--- src/rtl/input_capture_channel.sv ---
// ============================================================================
// Module   : input_capture_channel
// Brief    : Timer input-capture stage. It detects qualified edges, applies an
//            event prescaler, latches the counter value and raises the
//            capture/overcapture flags.
//            Define IC_SW_TRIG_EN to add the swtrig_i software capture port.
// Revision : 1.0 - initial release
// ============================================================================
`default_nettype none

module input_capture_channel #(
    parameter int CNT_W = 16
) (
    input  logic             clk_i,
    input  logic             rst_i,
    input  logic             en_i,
    input  logic             af_i,
    input  logic [1:0]       pol_i,
    input  logic [1:0]       psc_i,
    input  logic [CNT_W-1:0] cnt_i,
    input  logic             ccr_rd_i,
    input  logic             ccif_clr_i,
    input  logic             ccof_clr_i,
`ifdef IC_SW_TRIG_EN
    input  logic             swtrig_i,
`endif
    output logic [CNT_W-1:0] ccr_o,
    output logic             ccif_o,
    output logic             ccof_o,
    output logic             cap_evt_o
);

    localparam logic [1:0] c_POL_FALL = 2'b01;
    localparam logic [1:0] c_POL_BOTH = 2'b11;

    logic             r_af_d;
    logic [2:0]       r_psc_cnt;
    logic [CNT_W-1:0] r_ccr;
    logic             r_ccif;
    logic             r_ccof;
    logic             r_cap_evt;

    logic       w_rise;
    logic       w_fall;
    logic       w_edge;
    logic       w_qual;
    logic [2:0] w_target;
    logic       w_hw_cap;
    logic       w_sw_cap;
    logic       w_cap;

    assign w_rise = af_i & ~r_af_d;
    assign w_fall = ~af_i & r_af_d;

    // Polarity code 10 is treated as rising edge, same as 00.
    always_comb begin
        w_edge = w_rise;
        case (pol_i)
            c_POL_FALL: w_edge = w_fall;
            c_POL_BOTH: w_edge = w_rise | w_fall;
            default:    w_edge = w_rise;
        endcase
    end

    assign w_qual = en_i & w_edge;

    always_comb begin
        w_target = 3'd0;
        case (psc_i)
            2'b00:   w_target = 3'd0;
            2'b01:   w_target = 3'd1;
            2'b10:   w_target = 3'd3;
            default: w_target = 3'd7;
        endcase
    end

    // Greater-or-equal so that lowering psc_i mid-count fires on the next edge.
    assign w_hw_cap = w_qual & (r_psc_cnt >= w_target);

`ifdef IC_SW_TRIG_EN
    assign w_sw_cap = swtrig_i;
`else
    assign w_sw_cap = 1'b0;
`endif

    assign w_cap = w_hw_cap | w_sw_cap;

    always_ff @(posedge clk_i) begin
        if (rst_i) begin
            r_af_d    <= 1'b0;
            r_psc_cnt <= 3'd0;
            r_ccr     <= '0;
            r_ccif    <= 1'b0;
            r_ccof    <= 1'b0;
            r_cap_evt <= 1'b0;
        end else begin
            r_af_d    <= af_i;
            r_cap_evt <= w_cap;

            // A software trigger never touches the prescale count.
            if (!en_i) begin
                r_psc_cnt <= 3'd0;
            end else if (w_qual) begin
                r_psc_cnt <= w_hw_cap ? 3'd0 : r_psc_cnt + 3'd1;
            end

            if (w_cap) begin
                r_ccr <= cnt_i;
            end

            if (w_cap) begin
                r_ccif <= 1'b1;
            end else if (ccr_rd_i || ccif_clr_i) begin
                r_ccif <= 1'b0;
            end

            // A read in the same cycle as a capture consumes the old value.
            if (w_cap && r_ccif && !ccr_rd_i) begin
                r_ccof <= 1'b1;
            end else if (ccof_clr_i) begin
                r_ccof <= 1'b0;
            end
        end
    end

    assign ccr_o     = r_ccr;
    assign ccif_o    = r_ccif;
    assign ccof_o    = r_ccof;
    assign cap_evt_o = r_cap_evt;

endmodule

`default_nettype wire

--- config.mk ---
export PLATFORM = ihp-sg13g2
export DESIGN_NAME = input_capture_channel
export DESIGN_NICKNAME = d
export VERILOG_FILES = /design/src/rtl/input_capture_channel.sv
export SDC_FILE = /design/constraint.sdc
export NUM_CORES = 1
export LEC_CHECK = 0
export ABC_AREA = 1
export BUFFER_PORTS_ARGS = -buffer_cell sg13g2_buf_2
export CORE_AREA = 24 24 91 94
export DETAILED_ROUTE_END_ITERATION = 8
export DIE_AREA = 0 0 115 118
export PLACE_DENSITY = 0.83
export SETUP_SLACK_MARGIN = 0.1
export SLEW_MARGIN = 20
export SYNTH_ARGS = -nofsm -noshare
export SYNTH_HDL_FRONTEND = slang
export SYNTH_SLANG_ARGS = --single-unit
--- constraint.sdc ---
create_clock -name clk_i -period 1.3 [get_ports clk_i]
set_input_delay 0.195 -clock clk_i [delete_from_list [all_inputs] [get_ports clk_i]]
set_output_delay 0.195 -clock clk_i [all_outputs]
set_load 0.005 [all_outputs]
; After elaboration in Yosys (flattened, before gate mapping)
; Cells that the tools add are included.
[word_totals]
register_bits = 23
output_inout_bits = 19
word_cells = 35
inputBits = 27
[op_classes]
muxes = 7
n_reduce_logical = 8
addsub = 1
n_lt_le_gt_ge = 1
n_bitwise = 8
n_eq_ne = 4
[op_table]
columns = cell, count
row1 = 3-bit case mux with 3 select lines, 1
row2 = 1-bit AND, 4
row3 = "2-bit by 1-bit equality test with 1-bit output, second input constant", 2
row4 = "2-bit equality test, second input constant", 2
row5 = 1-bit two-way mux, 4
row6 = 2-bit nonzero test, 2
row7 = "3-bit by 1-bit adder with 3-bit output, second input constant", 1
row8 = 3-bit greater-or-equal comparator, 1
row9 = 3-bit two-way mux, 1
row10 = 1-bit NOT, 3
row11 = 1-bit logical AND, 2
row12 = 2-bit logical NOT, 1
row13 = 1-bit case mux with 2 select lines, 1
row14 = 2-bit OR reduction, 1
row15 = 1-bit logical NOT, 1
row16 = 1-bit logical OR, 1
row17 = 1-bit OR, 1

; Logic depth before layout (Yosys ltp)
; Gate-level depths: netlist of the first run.
[depth]
word_depth = 9
mapped_depth = 8
ltp_nobuf = 7

; Worst setup path after synthesis of the first run
; No wires, ideal clock.
[synth_timing]
path_kind = input port to flip-flop
startpoint = in af_i
endpoint = reg r_ccr[15] (netlist: ccr_o[15])
t_arrival_ps = 796
path_stages = 7
setup_slack_ps = 383
path_buffers = 1
setup_ps = 121
path_cell_list = inv_1 nand3_1 a21oi_2 nand2_2 buf_8 nand2b_1 nor2b_1
[synth_between]
elab_chain_len = 6
elab_cells_between_ends = 7
cone_classes = mux (1) / bitwise (6)
[synth_rtl]
columns = item, line
row1 = start: declaration, 17  ; input logic af_i,
row2 = 1-bit NOT, 53  ; assign w_fall = ~af_i & r_af_d;
row3 = 1-bit AND, 53
row4 = 1-bit OR, 60  ; c_POL_BOTH: w_edge = w_rise | w_fall;
row5 = 1-bit case mux with 2 select lines (*), 58  ; case (pol_i)
row6 = 1-bit AND (*), 65  ; assign w_qual = en_i & w_edge;
row7 = 1-bit AND (*), 78  ; assign w_hw_cap = w_qual & (r_psc_cnt >= w_target);
row8 = end signal: assignment, 108  ; r_ccr <= cnt_i;
row9 = end: declaration, 38  ; logic [CNT_W-1:0] r_ccr;
; Every way passes the cells marked *; elsewhere a longest branch is shown, timed or not.
; A chain may end at the register's enable or synchronous reset.

; Worst setup path in the final report of the first run
[layout_timing]
startpoint = reg r_psc_cnt[0]
endpoint = reg r_ccr[6] (netlist: ccr_o[6])
[layout_between]
elab_chain_len = 2
[layout_rtl]
columns = item, line
row1 = start: declaration, 37  ; logic [2:0] r_psc_cnt;
row2 = start signal: assignment, 104  ; r_psc_cnt <= w_hw_cap ? 3'd0 : r_psc_cnt + 3'd1;
row3 = 3-bit greater-or-equal comparator, 78
row4 = 1-bit AND, 78
; No other way between the ends.

==> results of run 1 <==
cells in the final DEF (no fill, tap or decap):
| cell type | n |
|---|---|
| a21oi_1 | 2 |
| a21oi_2 | 1 |
| buf_1 | 7 |
| buf_2 | 51 |
| buf_4 | 1 |
| dfrbpq_1 | 23 |
| inv_1 | 22 |
| nand2_1 | 23 |
| nand2_2 | 4 |
| nand2b_1 | 19 |
| nand3_1 | 17 |
| nand3b_1 | 1 |
| nand4_1 | 1 |
| nor2_1 | 9 |
| nor2_2 | 1 |
| nor2b_1 | 18 |
| o21ai_1 | 1 |
| tiehi | 23 |
| xnor2_1 | 1 |
repair_timing:
action                                  in CTS  in global routing
setup buffers                                0                  0
hold buffers                                 0                  0
resized for setup                            0                  1
endpoints found under the setup margin       0                  1
stage by stage:
stage                     instances  total power [W]  util, %
final                           225          0.00135     65.3
after global routing            225          0.00141     65.3
after CTS                       225          0.00135     65.2
after detailed placement        219          0.00114     64.0
after global placement          219          0.00113     64.0
after floorplan                 170          0.00108        -
state kept, by name, indices dropped and copies added (netlist names):
| signal | flops |
|---|---|
| cap_evt_o | 1 |
| ccif_o | 1 |
| ccof_o | 1 |
| ccr_o | 16 |
| r_af_d | 1 |
| r_psc_cnt | 3 |
cell families after synthesis:
group                     share of synthesized area, %
AOI/OAI and AO/OA                                 1.93
xor gates and xnor gates                         0.673
buffers and inverters                             7.74
DFF                                               52.2
other                                            0.336
and+or+nand+nor                                   37.1
where the power goes:
group / internal, W / total [W] / switching, W
Sequential: 0.000978 / 0.000985 / 0.00000733
Combinational: 0.0000690 / 0.000136 / 0.0000671
Clock: 0.0000793 / 0.000225 / 0.000146
Total: 0.00113 / 0.00135 / 0.000220
Yosys cell counts:
cell type / n
a21oi_1: 2
a21oi_2: 1
buf_1: 4
buf_8: 1
dfrbpq_1: 23
inv_1: 21
nand2_1: 23
nand2_2: 4
nand2b_1: 19
nand3_1: 17
nand3b_1: 1
nand4_1: 1
nor2_1: 9
nor2_2: 1
nor2b_1: 18
o21ai_1: 1
tiehi: 1
xnor2_1: 1
per-layer routing:
metal   wire length (um)  vias up  part of all wire (%)
Metal5                 0        -                     0
Metal4                49        0                   1.1
Metal3              1720       15                    38
Metal2              2710      430                    61
Metal1                 -      594                     -
layout make-up:
type	instances	area (sq um)	area share [%]
Sequential cell	23	1130	40.3
Tie cell	23	167	5.97
Clock buffer	5	45.4	1.62
Inverter	21	114	4.09
Clock inverter	1	5.44	0.195
Multi-Input combinational cell	98	856	30.6
Timing Repair Buffer	54	483	17.3
how the worst max path moves through the flow:
| stage | start | to | slack, ns |
|---|---|---|---|
| 6_report | r_psc_cnt[0] | ccr_o[6] | 0.23 |
| 5_1_grt | r_psc_cnt[1] | ccr_o[7] | 0.10 |
| 4_1_cts | r_psc_cnt[0] | ccr_o[6] | 0.21 |
| 3_5_place_dp | af_i | ccr_o[9] | 0.14 |
| 3_3_place_gp | af_i | ccr_o[14] | 0.17 |
| 2_1_floorplan | af_i | ccr_o[15] | 0.38 |
==> flow_metrics.tcl, run 1 <==
set metrics [dict create \
    synth_area_sq_mm 0.00216 \
    rsz0062_at_grt "false" \
    track_usage_pct 5.00 \
    fin_ws_ns 0.232 \
    ant_nets 0 \
    r2r_end "ccr_o[6]" \
    antenna_found_initial 0 \
    worst_hold_slack_ns 0.135 \
    startpoint_type "register" \
    cp_common_cell "nand2_2" \
    tightest_slew_ns 0.160 \
    final_area_sq_mm 0.00280 \
    start_util_pct 50.3 \
    clock_sinks 23 \
    hold_class "in -> reg" \
    grt_overflow 0 \
    antenna_cells 0 \
    synth_area_leaders "dfrbpq_1 52%, nand2b_1 8.0%, nand2_1 7.7%, nor2b_1 7.6%, nand3_1 7.1%" \
    fin_tns_setup_ns 0 \
    grt_use_metal3_pct 6.74 \
    clock_skew_ns 0.00519 \
    cp.required_ns 1.38 \
    worstHoldStart "rst_i" \
    vdd_drop_max_mv 3.92 \
    drv_fanout 0 \
    r2r_slack_ns 0.23 \
    cts_buffer_depth 2 \
    grt_first_pass_wirelength_um 7090 \
    whs_path_depth 2 \
    endpoint_kind "register" \
    rr_worst_depth 8 \
    insertion_delay_ns 0.20 \
    drive_gt1_share_pct 25.8 \
    dp_hpwl_um 3780 \
    layout_worst_path_cycle_share_pct 82.1 \
    port_buffers 45 \
    die_h_um 118 \
    drc 0 \
    status "finished clean" \
    synth.avg_cell_area_sq_um 14.6 \
    core_sq_mm 0.00429 \
    period_needed_ns 1.07 \
    dieWidth_um 115 \
    core.rowCount 17 \
    ys_ff_latch 23 \
    crit_fanout 8 \
    yosysWarnings 1 \
    yosysSeqAreaShare_pct 52.2 \
    clk_pin_slew_worst_paths_ns 0.07 \
    slew_viol_final 0 \
    path_delay_family "simple AND/OR/NAND/NOR gates" \
    firstDrtPassIters 4 \
    grt_pass1_vias 1098 \
    r2r-start "r_psc_cnt[0]" \
    wl_per_cell_um 19.9 \
    die_area_sq_mm 0.0136 \
    cp_slowest_cell "dfrbpq_1" \
    ys_types 18 \
    top_usage_layer "Metal2" \
    cp.depth 8 \
    drt-total-wl_um 4480 \
    vias_per_cell 4.62 \
    max-cap-violations 0 \
    crit_arrival_ns 1.15 \
    nets 253 \
    max_slew_margin_pct 93.6 \
    setup_viol 0 \
    cts_buffers 5 \
    placed_cell_area_sq_mm 0.00275 \
    use_metal2_pct 14.0 \
    grt_use_metal4_pct 0 \
    synth.top_cell.area_share_pct 52.2 \
    htree_levels 2 \
    p_leak_nw 102 \
    cts_tree "done" \
    fillers 250 \
    max_stage_delay_ns 0.24 \
    cp_num_buf_inv 1 \
    vias 1039 \
    finalHoldViolCount 0 \
    areaGrowthSynthToFinish_pct 29.7 \
    p_per_area_mw_per_mm2 481 \
    synthCells 148 \
    crit_type "reg -> reg" \
    gp_congestion 0.484 \
    cp_cell_sequence "nand2_2, nand2_1, nand2_1, nand2_2, nand2_2, buf_1, nand2b_1, nor2b_1" \
    root_buffer "buf_2" \
    drt_iter0_drc 75 \
    synth_largest_area_cell "dfrbpq_1" \
    grt_max_degree 9 \
    io_pins 46 \
    dp_slack_ns 0.137 \
    taps 0 \
    fmax_mhz 937 \
    hold_path_end "ccif_o" \
]
No activity file was read; power rests on OpenSTA's default activity.
==> inputs of run 2 (changes only) <==
--- a/config.mk
+++ b/config.mk
@@ -5,11 +5,11 @@
 export SDC_FILE = /design/constraint.sdc
 export NUM_CORES = 1
 export LEC_CHECK = 0
-export ABC_AREA = 1
+export ABC_AREA = 0
 export BUFFER_PORTS_ARGS = -buffer_cell sg13g2_buf_2
-export CORE_AREA = 24 24 91 94
+export CORE_AREA = 24 24 90 93
 export DETAILED_ROUTE_END_ITERATION = 8
-export DIE_AREA = 0 0 115 118
+export DIE_AREA = 0 0 114 117
 export PLACE_DENSITY = 0.83
 export SETUP_SLACK_MARGIN = 0.1
 export SLEW_MARGIN = 20
==> constraint.sdc (replaced) <==
create_clock -name clk_i -period 1 [get_ports clk_i]
set_input_delay 0.15 -clock clk_i [delete_from_list [all_inputs] [get_ports clk_i]]
set_output_delay 0.15 -clock clk_i [all_outputs]
set_load 0.005 [all_outputs]
==> flow_metrics.tcl, run 2 <==
set metrics [dict create \
    status "finished, violations left" \
    failed_checks "negative setup slack" \
    finish.utilization_pct 68.3 \
    tightest_slew_ns 0.278 \
    yosysWarnings 1 \
    core.rowCount 17 \
    firstDrtPassIters 4 \
    yosysSeqAreaShare_pct 54.1 \
    start_util_pct 49.2 \
    areaGrowthSynthToFinish_pct 38.7 \
    crit_type "reg -> reg" \
    drt-total-wl_um 4940 \
    p_leak_nw 98.6 \
    antenna_cells 0 \
    multi_input_area_sq_um 891 \
    synth_compound_area_share_pct 14.3 \
    layout_worst_path_cycle_share_pct 107 \
    fillers 219 \
    cp_slowest_cell "and4_2" \
    largest_reg_flops 16 \
    ys_ff_latch 23 \
    final_common_cell "buf_2" \
    synth_largest_area_cell "dfrbpq_1" \
    cp.required_ns 1.07 \
    cts_buffers 5 \
    layout.cells.most_common_list "54 x buf_2, 23 x tiehi, 19 x nand2_2, 19 x dfrbpq_1, 16 x nand2_1" \
    wl_metal2_um 2940 \
    endpoint_kind "register" \
    vias 1018 \
    period_needed_ns 1.07 \
    slew_viol_final 0 \
    p_per_area_mw_per_mm2 585 \
    hold_class "in -> reg" \
    dieWidth_um 114 \
    max-cap-violations 0 \
    crit_fanout 8 \
    drive_gt1_share_pct 48.3 \
    placed_cell_area_sq_mm 0.00268 \
    grt_first_pass_wirelength_um 7600 \
    dp_hpwl_um 4050 \
    startpoint_type "register" \
    grt_overflow 0 \
    ant_nets 0 \
    wl_metal3_um 1890 \
    worst_hold_slack_ns 0.116 \
    drt_iter0_drc 122 \
    htree_levels 2 \
    cts_tree "done" \
    synth_comb_area_leader "simple AND/OR/NAND/NOR gates" \
    die_area_sq_mm 0.0133 \
    fmax_mhz 933 \
    final_area_sq_mm 0.00289 \
    synthCells 118 \
    synth_ff_type "dfrbpq_1" \
    holdBufCountCts 0 \
    max_slew_margin_pct 88.9 \
    root_buffer "buf_2" \
    insertion_delay_ns 0.20 \
    regArea_sq_mm 0.00113 \
    port_buffers 45 \
    finalHoldViolCount 0 \
    io_pins 46 \
    clock_skew_ns 0.00450 \
    rsz0062_at_grt "true" \
    fin_ws_ns -0.0723 \
    cp_cell_sequence "nand2b_1, o21ai_1, and4_2, buf_8, nand2_2, a21oi_2" \
    taps 0 \
    wl_per_cell_um 24.1 \
    track_usage_pct 5.36 \
    fin_tns_setup_ns -1.01 \
    synth.top_cells.by_count "25 x nand2_1, 23 x dfrbpq_1, 10 x a21oi_1, 10 x a21oi_2, 10 x nand2_2" \
    synth.avg_cell_area_sq_um 17.6 \
    synth_area_leaders "dfrbpq_1 54%, nand2_1 8.7%, a21oi_2 7.0%, nand2_2 5.2%, a21oi_1 4.4%" \
    core_sq_mm 0.00423 \
    vias_per_cell 4.97 \
    vdd_drop_max_mv 5.73 \
    grt_pass1_vias 1098 \
    ys_types 22 \
    antenna_found_initial 0 \
    setup_viol 21 \
    synthMuxAreaShare_pct 0 \
    path_delay_family "simple AND/OR/NAND/NOR gates" \
    cts_buffer_depth 2 \
    drc 0 \
    metal4_length_um 105 \
    synth-simple-area-share_pct 25.3 \
    cp_num_buf_inv 1 \
    crit_arrival_ns 1.15 \
    clk_pin_slew_worst_paths_ns 0.07 \
    synth.top_cell.area_share_pct 54.1 \
    drv_fanout 0 \
    synth_area_sq_mm 0.00208 \
    grt_max_degree 9 \
    gp_congestion 0.542 \
    max_stage_delay_ns 0.26 \
    die_h_um 117 \
    nets 233 \
    synth-xor-area-share_pct 0 \
    clock_sinks 23 \
    synth.most_common_cell "nand2_1" \
]
run 2: cell count changes after synthesis, sizes merged, moves of 2 or more:
cell and delta:
nand2b -14, nor2 -6, nand2 +8, a21oi +17, nand3 -17, nor3 +3
inv -19, o21ai +2, nor2b -11, a22oi +2
run 2: path summary, 6_finish.rpt:
path,from,end,slack (ns),depth (start not counted)
hold reg to reg,ccr_o[12],ccr_o[12],0.31,2
setup reg to reg,r_af_d,ccr_o[11],-0.07,6
hold / removal,cnt_i[8],ccr_o[8],0.12,3
setup / recovery,r_af_d,ccr_o[11],-0.07,6
run 2: final cells by class:
class                   instances  share of cell area (%)
repair buffers                 65                    21.9
clock inverters                 1                   0.189
tie cells                      23                    5.78
multi-input cells              86                    30.9
flip-flops and latches         23                    39.3
inverters                       2                   0.377
clock buffers                   5                    1.57
run 2: through the flow:
| step | setup WS [ns] | instances | power, W |
|---|---|---|---|
| 3_5_place_dp | -0.0922 | 195 | 0.00140 |
| 3_3_place_gp | -0.0317 | 195 | 0.00139 |
| 4_1_cts | -0.0870 | 201 | 0.00168 |
| 2_1_floorplan | 0.00957 | 140 | 0.00133 |
| 5_1_grt | -0.148 | 205 | 0.00175 |
| 6_report | -0.0723 | 205 | 0.00169 |
run 2: what timing repair did:
item                                    CTS  global route
setup buffers                             0             4
endpoints found under the setup margin   22            22
gates resized for setup                  12            16
pin swaps                                15            12
gates cloned                              0             0
run 2: cells by family after synthesis:
kind of cell	count (synthesis)
flip-flops	23
buffers and inverters	8
AO/OA/AOI/OAI	26
AND/OR/NAND/NOR	60
other	1
run 2: worst reg2reg max path, stage by stage, from the launching register on:
cell	delay (ns)
dfrbpq_2	0.21
nand2b_1	0.09
o21ai_1	0.16
and4_2	0.26
buf_8	0.11
nand2_2	0.06
a21oi_2	0.07
run 2: power breakdown:
group	internal, W	switching (W)	total, W
clock network	0.000103	0.000191	0.000295
logic	0.0000663	0.0000737	0.000140
registers	0.00125	0.00000457	0.00125
total	0.00142	0.000270	0.00169
run 2: layer usage:
| metal | vias to the layer above | part of all wire (%) | track usage [%] |
|---|---|---|---|
| Metal1 | 560 | - | - |
| Metal2 | 436 | 60 | 14.7 |
| Metal3 | 22 | 38 | 7.45 |
| Metal4 | 0 | 2.1 | 0 |
| Metal5 | - | 0 | 0 |
==> inputs of run 3 (changes only) <==
--- a/config.mk
+++ b/config.mk
@@ -7,10 +7,12 @@
 export LEC_CHECK = 0
 export ABC_AREA = 0
 export BUFFER_PORTS_ARGS = -buffer_cell sg13g2_buf_2
-export CORE_AREA = 24 24 90 93
+export CELL_PAD_IN_SITES_DETAIL_PLACEMENT = 1
+export CELL_PAD_IN_SITES_GLOBAL_PLACEMENT = 2
+export CORE_AREA = 24 24 106 109
 export DETAILED_ROUTE_END_ITERATION = 8
-export DIE_AREA = 0 0 114 117
-export PLACE_DENSITY = 0.83
+export DIE_AREA = 0 0 130 133
+export PLACE_DENSITY = 0.84
 export SETUP_SLACK_MARGIN = 0.1
 export SLEW_MARGIN = 20
 export SYNTH_ARGS = -nofsm -noshare
==> flow_metrics.tcl, run 3 (synthesized netlist as in run 2, its figures left out) <==
set metrics [dict create \
    status "finished, violations left" \
    failed_checks "negative setup slack" \
    crit_arrival_ns 1.12 \
    start_util_pct 32.1 \
    layout_worst_path_cycle_share_pct 106 \
    vias 1022 \
    grt_first_pass_wirelength_um 8350 \
    setup_viol 19 \
    drc 0 \
    track_usage_pct 4.40 \
    endpoint_kind "register" \
    r2r-start "r_af_d" \
    largest_reg_flops 16 \
    max_slew_margin_pct 90.7 \
    gp_congestion 0.507 \
    crit_fanout 8 \
    cp_cell_sequence "nand2b_1, o21ai_1, and4_2, buf_8, nand2_2, a21oi_2" \
    htree_levels 2 \
    layout.cells.most_common_list "51 x buf_2, 28 x nand2_2, 23 x tiehi" \
    fmax_mhz 948 \
    die_h_um 133 \
    core_sq_mm 0.00648 \
    worst_hold_slack_ns 0.126 \
    wl_metal2_um 3210 \
    taps 0 \
    cp_slowest_cell "and4_2" \
    dieWidth_um 130 \
    ant_nets 0 \
    vdd_drop_max_mv 2.40 \
    areaGrowthSynthToFinish_pct 42.4 \
    vias_per_cell 4.94 \
    tightest_slew_ns 0.234 \
    max-cap-violations 0 \
    dp_slack_ns -0.139 \
    crit_type "reg -> reg" \
    hold_class "in -> reg" \
    drt_iter0_drc 41 \
    metal4_length_um 77 \
    wl_metal3_um 2190 \
    period_needed_ns 1.06 \
    dp_hpwl_um 4530 \
    crit_start "r_af_d" \
    wl_per_cell_um 26.5 \
    slew_viol_final 0 \
    holdBufCountCts 0 \
    cts_buffers 5 \
    fillers 461 \
    grt_pass1_vias 1201 \
    nets 235 \
    cts_tree "done" \
    worstHoldStart "af_i" \
    core.rowCount 21 \
    root_buffer "buf_4" \
    finalHoldViolCount 0 \
    insertion_delay_ns 0.19 \
    drt-total-wl_um 5480 \
    cts_buffer_depth 2 \
    final_common_cell "buf_2" \
    port_buffers 45 \
    clock_sinks 23 \
    p_per_area_mw_per_mm2 606 \
    die_area_sq_mm 0.0173 \
    drive_gt1_share_pct 54.6 \
    p_leak_nw 215 \
    clk_pin_slew_worst_paths_ns 0.05 \
    grt_max_degree 9 \
    drv_fanout 0 \
    antenna_cells 0 \
    top_layer "Metal4" \
    max_stage_delay_ns 0.25 \
    path_delay_family "simple AND/OR/NAND/NOR gates" \
    antenna_found_initial 0 \
    finish.utilization_pct 45.7 \
    rsz0062_at_grt "true" \
    grt_overflow 0 \
    cp_num_buf_inv 1 \
    fin_ws_ns -0.0552 \
    cp.required_ns 1.06 \
    io_pins 46 \
    clock_skew_ns 0.00539 \
    firstDrtPassIters 4 \
    startpoint_type "register" \
]
[run 3: cell count changes in the layout (fill, tap and decap cells not counted), sizes merged]
cell | before | now
buf | 70 | 72
[run 3: worst paths after layout]
path | end | slack [ns] | cells past startpoint
worst max-delay path | ccr_o[6] | -0.06 | 6
worst min-delay path | r_af_d | 0.13 | 2
worst max register to register | ccr_o[6] | -0.06 | 6
worst min register to register | ccr_o[4] | 0.31 | 2
[run 3: routing by layer]
metal	up-vias	global-route usage, %
Metal1	564	-
Metal2	448	11.5
Metal3	10	6.58
Metal4	0	0.133
Metal5	-	0
[run 3: repair_timing]
action	CTS	global route
setup endpoints to repair	22	22
gates cloned	0	0
setup buffers	3	2
pin swaps	30	19
gates resized for setup	23	16
[run 3: through the flow]
step	power [W]	TNS (ns)	instances	cell area, sq um
3_3_place_gp	0.00139	-0.718	196	2700
3_5_place_dp	0.00140	-2.12	196	2700
6_report	0.00180	-0.599	207	2960
5_1_grt	0.00187	-2.21	207	2960
2_1_floorplan	0.00133	0	140	2250
4_1_cts	0.00181	-0.961	205	2880
[run 3: area by class of cell]
type | count | area, sq um | area share, %
clock buffer | 5 | 72.6 | 2.45
tie | 23 | 167 | 5.63
clock inverter | 1 | 5.44 | 0.184
multi-input combinational | 86 | 949 | 32.0
inverter | 2 | 10.9 | 0.367
sequential | 23 | 1130 | 38.2
timing repair buffer | 67 | 626 | 21.1
[run 3: power by group]
group	internal [W]	switching, W
clock network	0.000188	0.000206
logic	0.0000664	0.0000754
registers	0.00126	0.00000527
total	0.00151	0.000287
